**src/rtl/keypad_entry.sv**
```systemverilog
// 4x4 matrix keypad scanner with frame-level debounce, single-key press detection
// and a 4-digit decimal entry buffer supporting clear, backspace and enter.
module keypad_entry #(
  parameter int SCAN_DIV = 500,
  parameter int DEBOUNCE = 4
) (
  input  logic        clk,
  input  logic        rst,
  output logic [3:0]  row,
  input  logic [3:0]  col,
  output logic [15:0] entry,
  output logic [2:0]  entry_digits,
  output logic [15:0] value,
  output logic        value_valid
);

  localparam logic [15:0] DWELL_LAST = 16'(SCAN_DIV - 1);
  localparam logic [3:0]  DEB        = 4'(DEBOUNCE);

  typedef enum logic { IDLE, HELD } press_t;

  // A frame result is either NONE (hit=0, code=0) or one key code {row, col}.
  typedef struct packed {
    logic       hit;
    logic [3:0] code;
  } result_t;

  typedef enum logic [2:0] { K_DIGIT, K_CLEAR, K_BACK, K_ENTER, K_NOP } key_kind_t;

  logic [3:0]  col_meta, col_sync;
  logic [15:0] dwell;
  logic [1:0]  row_idx;
  logic        tick;

  logic [1:0]  acc_hits;
  logic [3:0]  acc_code;
  result_t     prev_res;
  logic [3:0]  stable;
  press_t      state;
  logic        evt;
  logic [3:0]  evt_code;

  assign tick = (dwell == DWELL_LAST);

  // Scan timing and column synchronizer
  always_ff @(posedge clk or posedge rst) begin
    if (rst) begin
      col_meta <= 4'hF;
      col_sync <= 4'hF;
      dwell    <= '0;
      row_idx  <= '0;
      row      <= 4'b1110;
    end else begin
      // NOTE: sequential state uses non-blocking assignments so every register
      // samples pre-edge values regardless of statement order.
      col_meta <= col;
      col_sync <= col_meta;
      if (tick) begin
        dwell   <= '0;
        row_idx <= row_idx + 2'd1;
        row     <= ~(4'b0001 << (row_idx + 2'd1));
      end else begin
        dwell <= dwell + 16'd1;
      end
    end
  end

  logic [3:0] low;
  logic [2:0] n_low, hit_sum;
  logic [1:0] low_col, hits_next;
  logic [3:0] code_next, stable_next;
  result_t    frame_res;
  logic       same, accept;

  always_comb begin
    // NOTE: every always_comb output gets a default first, so no path can infer a latch.
    low       = ~col_sync;
    n_low     = 3'($countones(low));
    low_col   = 2'd0;
    for (int c = 3; c >= 0; c--)
      if (low[c]) low_col = 2'(c);
    hit_sum   = {1'b0, acc_hits} + n_low;
    hits_next = (hit_sum >= 3'd2) ? 2'd2 : hit_sum[1:0];
    code_next = (n_low != 3'd0) ? {row_idx, low_col} : acc_code;

    frame_res      = '0;
    frame_res.hit  = (hits_next == 2'd1);
    frame_res.code = frame_res.hit ? code_next : 4'd0;

    same        = (frame_res == prev_res);
    stable_next = !same ? 4'd1 : ((stable >= DEB) ? DEB : stable + 4'd1);
    accept      = (stable_next == DEB) && (!same || stable != DEB);
  end

  // Frame accumulation, debounce and press FSM
  always_ff @(posedge clk or posedge rst) begin
    if (rst) begin
      acc_hits <= '0;
      acc_code <= '0;
      prev_res <= '0;
      stable   <= '0;
      state    <= IDLE;
      evt      <= 1'b0;
      evt_code <= '0;
    end else begin
      evt <= 1'b0;
      if (tick) begin
        if (row_idx == 2'd3) begin
          acc_hits <= '0;
          acc_code <= '0;
          prev_res <= frame_res;
          stable   <= stable_next;
          if (accept) begin
            if (!frame_res.hit) begin
              state <= IDLE;
            end else if (state == IDLE) begin
              state    <= HELD;
              evt      <= 1'b1;
              evt_code <= frame_res.code;
            end
          end
        end else begin
          acc_hits <= hits_next;
          acc_code <= code_next;
        end
      end
    end
  end

  key_kind_t  kind;
  logic [3:0] digit;

  always_comb begin
    kind  = K_NOP;
    digit = 4'd0;
    unique case (evt_code)
      4'd0, 4'd1, 4'd2:  begin kind = K_DIGIT; digit = evt_code + 4'd1; end
      4'd4, 4'd5, 4'd6:  begin kind = K_DIGIT; digit = evt_code;        end
      4'd8, 4'd9, 4'd10: begin kind = K_DIGIT; digit = evt_code - 4'd1; end
      4'd13:             begin kind = K_DIGIT; digit = 4'd0;            end
      4'd12:             kind = K_CLEAR;
      4'd14:             kind = K_ENTER;
      4'd15:             kind = K_BACK;
      default:           kind = K_NOP;
    endcase
  end

  // Entry buffer, applied on the edge after the accepting frame end
  always_ff @(posedge clk or posedge rst) begin
    if (rst) begin
      entry        <= '0;
      entry_digits <= '0;
      value        <= '0;
      value_valid  <= 1'b0;
    end else begin
      value_valid <= 1'b0;
      if (evt) begin
        case (kind)
          K_DIGIT: if (entry_digits < 3'd4) begin
            entry        <= 16'(entry * 16'd10) + {12'd0, digit};
            entry_digits <= entry_digits + 3'd1;
          end
          K_CLEAR: begin
            entry        <= '0;
            entry_digits <= '0;
          end
          K_BACK: if (entry_digits != 3'd0) begin
            entry        <= entry / 16'd10;
            entry_digits <= entry_digits - 3'd1;
          end
          K_ENTER: if (entry_digits != 3'd0) begin
            value        <= entry;
            value_valid  <= 1'b1;
            entry        <= '0;
            entry_digits <= '0;
          end
          default: ;
        endcase
      end
    end
  end

endmodule

```
**config.mk**
```make
export PLATFORM = asap7
export DESIGN_NAME = keypad_entry
export DESIGN_NICKNAME = d
export VERILOG_FILES = /design/src/rtl/keypad_entry.sv
export SDC_FILE = /design/constraint.sdc
export NUM_CORES = 1
export LEC_CHECK = 0
export BUFFER_PORTS_ARGS = -buffer_cell BUFx2_ASAP7_75t_R
export CORE_MARGIN = 0.75
export CORE_UTILIZATION = 52
export CORNER = TC
export CTS_BUF_LIST = BUFx4_ASAP7_75t_R BUFx8_ASAP7_75t_R
export DETAILED_ROUTE_END_ITERATION = 12
export GPL_ROUTABILITY_DRIVEN = 1
export GPL_TIMING_DRIVEN = 0
export PLACE_DENSITY_LB_ADDON = 0.3
export SLEW_MARGIN = 10
export SYNTH_ARGS = -nofsm -noshare
export SYNTH_HDL_FRONTEND = slang
export SYNTH_SLANG_ARGS = --single-unit
```
**constraint.sdc**
```tcl
# times in ps, capacitances in fF
create_clock -name clk -period 600 [get_ports clk]
set_input_delay 30 -clock clk [delete_from_list [all_inputs] [get_ports clk]]
set_output_delay 30 -clock clk [all_outputs]
set_load 2 [all_outputs]
```
Word level (Yosys, flattened, before mapping)

Index checks and enable logic that the tools add are counted.

Shifts and indexed selects: 1
$mul: 1
Div/mod/pow operators: 1
Bitwise operators: 3
Magnitude comparators: 3
Equal/unequal tests: 24
Muxes and demuxes: 31
Reductions and logical operators: 17
Add/subtract/negate cells: 12

Operators with widths:

| operator                                                             | count |
|---|---|
| 16-bit 2-to-1 mux                                                    | 4 |
| 16-bit one-hot mux with 4 select lines                               | 1 |
| 4-bit == test, second input constant                                 | 7 |
| 3-bit one-hot mux with 4 select lines                                | 2 |
| 4-bit 2-to-1 mux                                                     | 5 |
| 16-bit by 1-bit adder with 16-bit output, second input constant      | 1 |
| 16-bit by 4-bit adder with 16-bit output                             | 1 |
| 16-bit by 4-bit divider with 16-bit output, second input constant    | 1 |
| 16-bit by 9-bit == test with 1-bit output, second input constant     | 1 |
| 4-bit by 3-bit == test with 1-bit output, second input constant      | 4 |
| 16-bit by 3-bit multiplier with 15-bit output, second input constant | 1 |
| 2-bit 2-to-1 mux                                                     | 6 |
| 4-bit one-hot mux with 3 select lines                                | 1 |
| 5-bit AND reduction                                                  | 2 |
| 10-bit OR reduction                                                  | 1 |
| 1-bit 2-to-1 mux                                                     | 9 |
| 3-bit 2-to-1 mux                                                     | 3 |
| 3-bit OR reduction                                                   | 3 |
| 4-bit by 1-bit adder with 4-bit output, second input constant        | 2 |
| 4-bit inverter                                                       | 2 |
| 3-bit by 2-bit == test with 1-bit output, second input constant      | 2 |
| 2-bit != test, second input constant                                 | 3 |
| 3-bit AND reduction                                                  | 2 |
| 3-bit nonzero test                                                   | 2 |
| 26 further kinds                                                     | 27 |

Output and inout bits: 40
Logic and storage cells: 110
Register bits after elaboration: 87

Longest topological paths before layout

Gate-level depths: netlist (run 1).

Word-level depth: 15
Depth in mapped cells: 19

Least setup slack after synthesis (run 1)

Ideal clock, no wire load.

Path type: flip-flop to flip-flop
From: register entry[3]
To: register entry[15]
Arrival time: 608.7 ps
Stages on the path, launching flop included: 20
Clock period less this slack: 629.4 ps
Path slack: -29.4 ps
Path through: DFFASRHQNx1 BUFx2 XNOR2x2 OR2x2 FAx1 FAx1 FAx1 AO32x1 AO21x1 MAJx2 AOI22x1 OR3x1 OA21x2 OR3x1 AND3x1 XNOR2x2 OR3x1 XNOR2x2 XNOR2x2 AO22x1

Longest elaborated chain between the ends: 4
Elaborated cells between the ends (all ways): 6
Those cells by class: add/sub: 1; mul: 1; div: 1; mux: 3

RTL lines:

| item                                                                               | RTL line | text |
|---|---|---|
| from (decl)                                                                        | 11       | `output logic [15:0] entry,` |
| from (signal assigned)                                                             | 160      | `entry <= 16'(entry * 16'd10) + {12'd0, digit};` |
| from (signal assigned)                                                             | 168      | `entry <= entry / 16'd10;` |
| branches (longest 3 deep; another with 16-bit by 4-bit divider with 16-bit output) | n/a      |  |
| 16-bit one-hot mux with 4 select lines (*)                                         | 158      | `case (kind)` |

Every way passes the cells marked *. The select of a mux whose other input is x is not followed.
A chain may end at the register's enable or synchronous reset.

Final worst setup path (run 1)

From: register entry[15]
To: register entry[0]

Longest elaborated chain between the ends: 3

RTL lines:

| item                                       | RTL line | text |
|---|---|---|
| 16-bit by 4-bit divider with 16-bit output | 168      |  |
| 16-bit 2-to-1 mux                          | 167      | `K_BACK: if (entry_digits != 3'd0) begin` |
| 16-bit one-hot mux with 4 select lines     | 158      |  |

No other way between the ends. The select of a mux whose other input is x is not followed.

==> results of run 1 <==
[cell usage after synthesis (13+ instances only)]
| cell | count | area [um^2] |
|---|---|---|
| DFFASRHQNx1 | 86 | 32.6 |
| INVx1 | 66 | 2.89 |
| OA21x2 | 56 | 5.72 |
| NAND2x1 | 54 | 4.72 |
| AO21x1 | 48 | 4.20 |
| AND2x2 | 43 | 3.76 |
| NOR2x1 | 43 | 3.76 |
| AND3x1 | 40 | 3.50 |
| BUFx2 | 40 | 2.92 |
| OR3x1 | 38 | 3.32 |
| XNOR2x2 | 35 | 5.61 |
| XOR2x2 | 25 | 4.01 |
| OAI21x1 | 21 | 2.45 |
| OR2x2 | 20 | 1.75 |
| AND4x1 | 18 | 1.84 |
| AO221x1 | 16 | 2.33 |
| AO32x1 | 16 | 1.87 |
| OA211x2 | 15 | 1.75 |
| AOI21x1 | 13 | 1.52 |
[metal layers]
metal | track usage, % | vias to the layer above
M1 | - | 3195
M2 | 27.0 | 4792
M3 | 23.4 | 490
M4 | 1.68 | 41
M5 | 1.73 | 0
M6 | 0 | 0
M7 | 0 | -
[sequential cells by signal, indices dropped and copies added (netlist names)]
name / cells
stable: 3
prev_res: 5
state: 1
dwell: 16
row: 4
evt_code: 4
col_sync: 4
entry_digits: 3
row_idx: 2
value: 16
evt: 1
value_valid: 1
col_meta: 4
acc_code: 4
entry: 16
acc_hits: 2
[power by group through the flow]
stage | combinational, uW | sequential (uW) | clock, uW
after floorplan | 11.6 | 101 | 0
after global placement | 13.1 | 101 | 0
after detailed placement | 14.7 | 101 | 0
after CTS | 16.2 | 97.6 | 108
after global routing | 17.7 | 97.6 | 112
final | 16.4 | 97.6 | 106
[worst max-delay path, cell delays in order, from the launching register on]
cell,delay [ps]
DFFASRHQNx1,71
BUFx12f,29
INVx6,9
BUFx12f,17
AO22x2,26
AOI21x1,10
OR4x2,57
AND3x2,27
BUFx6f,21
AO32x1,38
AOI211x1,20
BUFx6f,24
AND4x2,41
AO32x1,29
AOI221x1,29
NAND2x1,35
OAI22x1,15
AO221x1,32
OR4x1,43
AOI22x1,17
[final cells by class]
class | instances | area [um^2]
well taps | 106 | 3.09
plain buffers | 52 | 5.07
clock inverters | 5 | 0.510
inverters | 70 | 3.22
tie cells | 86 | 3.76
clock buffers | 11 | 1.27
flip-flops and latches | 86 | 32.6
multi-input cells | 603 | 68.6
repair buffers | 109 | 9.46
fillers | 1118 | 78.8
[logic make-up (layout without fill, tap and decap cells)]
group	Yosys count	count (layout)	synth area share, %
buf+inv	125	247	7.53
compound gates	238	238	26.4
xor+xnor	61	61	9.04
fa+ha+maj	14	14	2.10
simple gates	290	290	24.8
flops	86	86	30.1
other cells	1	86	0.0404
[through the flow]
stage / TNS (ps) / total power, uW / utilization, % / hold slack (ps)
after global routing: -58.8 / 227 / 61.8 / 8.74
final: -23.2 / 220 / 61.8 / 11.1
after global placement: -101 / 114 / 57.5 / 35.4
after floorplan: -19.9 / 113 / - / 19.6
after detailed placement: -100 / 116 / 57.8 / 35.5
after CTS: -35.7 / 222 / 61.0 / 9.65
[repair_timing]
action	4_1_cts	5_1_grt
gates resized for setup	24	15
endpoints found under the hold margin	32	0
hold buffers	14	0
setup buffers	32	16
endpoints found under the setup margin	4	4
pin swaps	27	33
[worst min path at each step]
stage                        to  slack, ps  depth (start not counted)
detailed placement  col_meta[3]         35                          1
global route        col_meta[1]          9                          4
global placement    col_meta[3]         35                          1
floorplan           col_meta[0]         20                          0
CTS                 col_meta[3]         10                          4
finish                dwell[13]         11                          4
==> metrics.md, run 1 <==
| Metric | Value |
|---|---|
| Status | complete, but fails checks |
| Failing checks | setup timing |
| Routed wl M4 | 217 um |
| Post-synthesis sequential area ratio | 30.1% |
| Avg Inst Size Synth | 0.133 um^2 |
| Critical Path Start | entry[15] |
| Maxcap violations | 0 |
| Min cycle time layout | 614 ps |
| Number of port buffers | 45 |
| Combinational power share | 7.4% |
| M2 WL | 845 um |
| Die Span Y | 15.9 um |
| Most frequent cells in the layout | BUFx2, DFFASRHQNx1, TIEHIx1, INVx1, OA21x2 |
| Number of failing hold endpoints at the final stage | 0 |
| Lkg Pwr | 0.134 uW |
| Fin nets | 1029 |
| RSZ-0062 raised after global routing | yes |
| DP Cell Count | 1053 |
| Cell count after synthesis | 815 |
| Peak Freq | 1630 MHz |
| Routability cong. | 0.565 |
| Rel. slew slack | 69.6% |
| Reg2reg setup slack | -14 ps |
| Power per Cell Area | 1730 nW/um^2 |
| Switch Pwr | 74.8 uW |
| Most common cell after layout, fill and taps aside | BUFx2 |
| Die ar. | 254 um^2 |
| HPWL Detailed | 1660 um |
| Worst R2R End | entry[0] |
| Layout cell share with drive strength beyond 1 | 41.7% |
| Clk slew on worst S/H paths | 29 ps |
| Max Root-Sink Buffers | 2 |
| CP Capture Point | entry[0] |
| Routed WL | 2280 um |
| CP endpoint kind | flip-flop |
| Peak VDD IR | 0.982 mV |
| Dpl ws | -55.4 ps |
| CTS Buf Count | 9 |
| Clock Latency Late Sink | 65 ps |
| CTS H-tree depth | 3 |
| WL M3 | 1180 um |
| Top Layer Used | M5 |
| Synth Register Bits | 86 |
| Post-DP Area | 119 um^2 |
| Hold Crit Class | input pin to asynchronous set/reset pin |
| Final non-filler cell area | 128 um^2 |
| First-pass GRT wire length | 3670 um |
| Ant. Diodes | 0 |
| Ys async rst share | 100% |
| Nature of the critical path startpoint | flip-flop |
| Yosys warnings | 1 |
| Switching share of power | 34.0% |
| Crit-path max FO | 10 |
| Clock skew | 4.82 ps |
| Worst Path Arrival | 660 ps |
| Clock sink count | 86 |
| CTS tree | built |
| CP Class | flip-flop to flip-flop |
| DR pass1 iterations | 4 |
| Gr usage total | 11.1% |
| Number of global-route vias before repair | 7438 |
| Non-Filler Instances | 1128 |
| Mean routed wirelength per cell | 2.02 um |
| Final period utilization | 102% |
| Post-synth cell types | 57 |
| Top Ports | 46 |
| Post-synth top flop | DFFASRHQNx1 |
| Setup violators final | 2 |
| Std-Cell Rows | 53 |
| Post-route ant nets | 0 |
| R2R Path Start | entry[15] |
| Initial Util | 52.5% |
| Root buf cell | BUFx4 |
| Final Max Tran Viols | 0 |
| Via density | 7.55 |
| Register-to-Register Path Depth | 19 |
| Chip Width | 15.9 um |
| Clk pwr share | 48.2% |
| Vias | 8518 |
| Initial DRC Count | 262 |
| Worst Slack Setup Final | -14.3 ps |
| Mapped Area | 108 um^2 |
| Core area | 206 um^2 |
| Pin count of the biggest net entering global routing | 31 |
| Slew @ Worst Pin | 97.2 ps |
| Req. time, crit path | 646 ps |
| DRC viols | 0 |
| P&R area growth vs syn | 17.7% |
| Reg power frac | 44.3% |
| Grt total ovfl | 0 |
| P_int | 145 uW |
(Power assumes the default switching activity.)
==> inputs of run 2 (changes only) <==
- ABC_AREA: default -> 1
==> run 2 against run 1 <==
Compared with the run above:
- the run still ends with setup timing unresolved
- area after synthesis decreased by 12%
- clock skew grew 0.70 ps
- via count fell by 23%
- critical path type unchanged
- largest cell class unchanged
==> metrics.md, run 2 <==
| Metric | Value |
|---|---|
| M2 WL | 646 um (-24%) |
| Final Max Tran Viols | 0 (unchanged) |
| Mapped Area | 95.4 um^2 (-12%) |
| HPWL Detailed | 1240 um (-25%) |
| Initial Util | 53.4% (+0.89 points) |
| Most common cell after layout, fill and taps aside | INVx1 |
| DRC viols | 0 (unchanged) |
| Peak Freq | 1120 MHz (-31%) |
| Worst Path Arrival | 938 ps (+278 ps) |
| Peak VDD IR | 0.998 mV (+1.6%) |
| Grt total ovfl | 0 (unchanged) |
| Top cells by area, synth | DFFASRHQNx1, XOR2x2, NOR2x1 |
| RSZ-0062 raised after global routing | yes |
| CP Class | flip-flop to flip-flop |
| Routed WL | 1670 um (-27%) |
| Ant. Diodes | 0 (unchanged) |
| Synth top area share | 34.2% (+4.1 points) |
| Die ar. | 226 um^2 (-11%) |
| Post-synth top flop | DFFASRHQNx1 |
| Post-synth cell types | 44 (-23%) |
| Routed wl M4 | 112 um (-48%) |
| Synth top cells by count | INVx1, DFFASRHQNx1, NOR2x1, AO21x1, XOR2x2 |
| WL M3 | 877 um (-26%) |
| Avg Inst Size Synth | 0.131 um^2 (-1.3%) |
| Post-route ant nets | 0 (unchanged) |
| Failing checks | setup timing |
| Lkg Pwr | 0.109 uW (-18%) |
| CTS H-tree depth | 3 (unchanged) |
| Number of failing hold endpoints at the final stage | 0 (unchanged) |
| Slew @ Worst Pin | 96.6 ps (-0.619 ps) |
| DR pass1 iterations | 6 (+2) |
| Non-Filler Instances | 1019 (-9.7%) |
| P&R area growth vs syn | 17.5% |
| Vias | 6550 (-23%) |
| CTS tree | built |
| Ys async rst share | 100% (unchanged) |
| Fillers | 961 (-14%) |
| CTS Buf Count | 9 (unchanged) |
| Max Root-Sink Buffers | 2 (unchanged) |
| Hold slack | 9.85 ps (-1.30 ps) |
| Largest regs | dwell x16, entry x16, value x16 |
| Post-synthesis simple-gate area fraction | 24.6% (-0.28 points) |
| Largest family of logic cells by synthesized area | simple AND/OR/NAND/NOR gates |
| Max incr delay on CP | 65 ps (-7 ps) |
| Worst Slack Setup Final | -289 ps (-275 ps) |
| Number of global-route vias before repair | 6162 (-17%) |
| Mean routed wirelength per cell | 1.64 um (-19%) |
| Cell count after synthesis | 727 (-11%) |
| Gr usage total | 9.43% (-1.7 points) |
| Routability cong. | 0.565 (about the same) |
| Adder-Cell Fraction of Synth Area | 1.56% (-0.54 points) |
| Synth Register Bits | 86 (unchanged) |
| Status | complete, but fails checks |
| Hold Crit Class | input pin to flip-flop |
| Initial DRC Count | 189 (-28%) |
| Pin count of the biggest net entering global routing | 37 (+19%) |
| Post-synthesis sequential area ratio | 34.2% (+4.1 points) |
| Via density | 6.43 (-15%) |
| Crit-path max FO | 5 (-5) |
| Fin nets | 928 (-9.8%) |
| Std-Cell Rows | 49 (-7.5%) |
| First-pass GRT wire length | 2820 um (-23%) |
| Clock Latency Late Sink | 68 ps (+2 ps) |
| Req. time, crit path | 649 ps (+3 ps) |
| Die Span Y | 15.0 um (-5.6%) |
| Clock sink count | 86 (unchanged) |
| Most frequent cells in the layout | INVx1, DFFASRHQNx1, TIEHIx1, NOR2x1, BUFx2 |
| Crit path max-delay cell type | DFFASRHQNx1 |
| XOR/XNOR Fraction of Synth Area | 9.43% (+0.39 points) |
| DP Cell Count | 957 (-9.1%) |
| Maxcap violations | 0 (unchanged) |
| Chip Width | 15.0 um (-5.6%) |
| Layout cell share with drive strength beyond 1 | 32.0% (-9.7 points) |
| Rel. slew slack | 69.8% (+0.19 points) |
| CP endpoint kind | flip-flop |
| Number of port buffers | 45 (unchanged) |
| Final period utilization | 148% (+46 points) |
| Most common cell in the netlist | INVx1 |
| Power per Cell Area | 1980 nW/um^2 (+15%) |
| Min cycle time layout | 889 ps (+275 ps) |
| Yosys top cell by area | DFFASRHQNx1 |
| Root buf cell | BUFx4 |
| Critical Path Most Common Cell | AOI21x1 |
| Setup violators final | 6 (+4) |
| Top delay family on crit path | compound AO/OA/AOI/OAI gates |
| Yosys warnings | 1 (unchanged) |
| Core area | 179 um^2 (-13%) |
| Clock skew | 5.52 ps (+0.700 ps) |
| Compound-Gate Fraction of Synth Area | 20.0% (-6.3 points) |
| Top Ports | 46 (unchanged) |
| Nature of the critical path startpoint | flip-flop |
| Clk slew on worst S/H paths | 31 ps (+2 ps) |
| CP bufs+invs | 5 (unchanged) |
==> run 2: cell count changes after synthesis, sizes merged, moves of 12 or more <==
cell / previous run / this run
OR3: 39 / 8
AND3: 43 / 31
XNOR2: 35 / 6
OA21: 56 / 22
OA211: 15 / 2
AOI21: 13 / 28
XOR2: 26 / 50
INV: 70 / 137
OR2: 20 / 1
BUF: 55 / 27
NOR2: 44 / 84
AND4: 19 / 4
==> run 2: worst register-to-register path: cells and delay by family (launching register included) <==
family	cells	stage delay [ps]
xor gates and xnor gates	5	192
AOI/OAI and AO/OA	16	309
and+or+nand+nor	11	198
buffers and inverters	5	108
DFF	1	65
==> run 2: power breakdown <==
group	switching (uW)	internal [uW]	total (uW)	leakage (uW)
clock network	70.7	35.7	106	0.00210
logic	11.9	5.83	17.8	0.0945
registers	0.669	96.8	97.5	0.0126
==> run 2: layer usage <==
layer  GRT usage (%)  up-vias  part of all wire (%)
M1                 -     2617                     -
M2              21.8     3621                    39
M3              19.9      276                    53
M4              2.06       36                   6.7
M5              2.08        0                   1.9
M6                 0        0                     0
M7                 0        -                     0
==> run 2: through the flow <==
| step | utilization [%] | worst slack [ps] | TNS [ps] | area, um^2 | power [uW] |
|---|---|---|---|---|---|
| after floorplan | - | -250 | -869 | 99.1 | 114 |
| after global placement | 58.9 | -297 | -1131 | 105 | 116 |
| after detailed placement | 59.3 | -305 | -1166 | 106 | 117 |
| after CTS | 62.3 | -281 | -1118 | 111 | 223 |
| after global routing | 62.8 | -318 | -1298 | 112 | 231 |
| final | 62.8 | -289 | -1144 | 112 | 222 |
==> run 2: kinds of logic after synthesis <==
| group | count (synthesis) |
|---|---|
| adders and majority gates | 8 |
| other | 1 |
| DFF | 86 |
| buffers and inverters | 164 |
| AOI/OAI and AO/OA | 173 |
| and+or+nand+nor | 239 |
| xor gates and xnor gates | 56 |
==> run 2: area by class of cell <==
type	instances	area, um^2	share of cell area (%)
clock inverter	7	1.18	1.05
sequential	86	32.6	29.1
buffer	27	3.13	2.80
multi-input combinational	476	53.2	47.4
tap	98	2.86	2.55
clock buffer	9	0.919	0.819
timing repair buffer	93	7.86	7.01
tie	86	3.76	3.36
inverter	137	6.63	5.92
==> run 2: path summary, 6_finish.rpt <==
kind	start	end	slack (ps)	cells past startpoint
setup / recovery	entry[13]	entry[0]	-289	37
setup reg to reg	entry[13]	entry[0]	-289	37
max in group asynchronous	rst	row[2]	499	5
hold reg to reg	col_meta[1]	col_sync[1]	45	1
min in group asynchronous	rst	value[15]	11	4
hold / removal	col[1]	col_meta[1]	10	4
==> run 2: timing repair <==
| item | 4_1_cts | 5_1_grt |
|---|---|---|
| cloned | 0 | 0 |
| setup buffers | 23 | 10 |
| endpoints found under the setup margin | 6 | 6 |
| pin swaps | 42 | 35 |
| endpoints found under the hold margin | 28 | 0 |
| hold buffers | 14 | 0 |
| resized for setup | 5 | 2 |
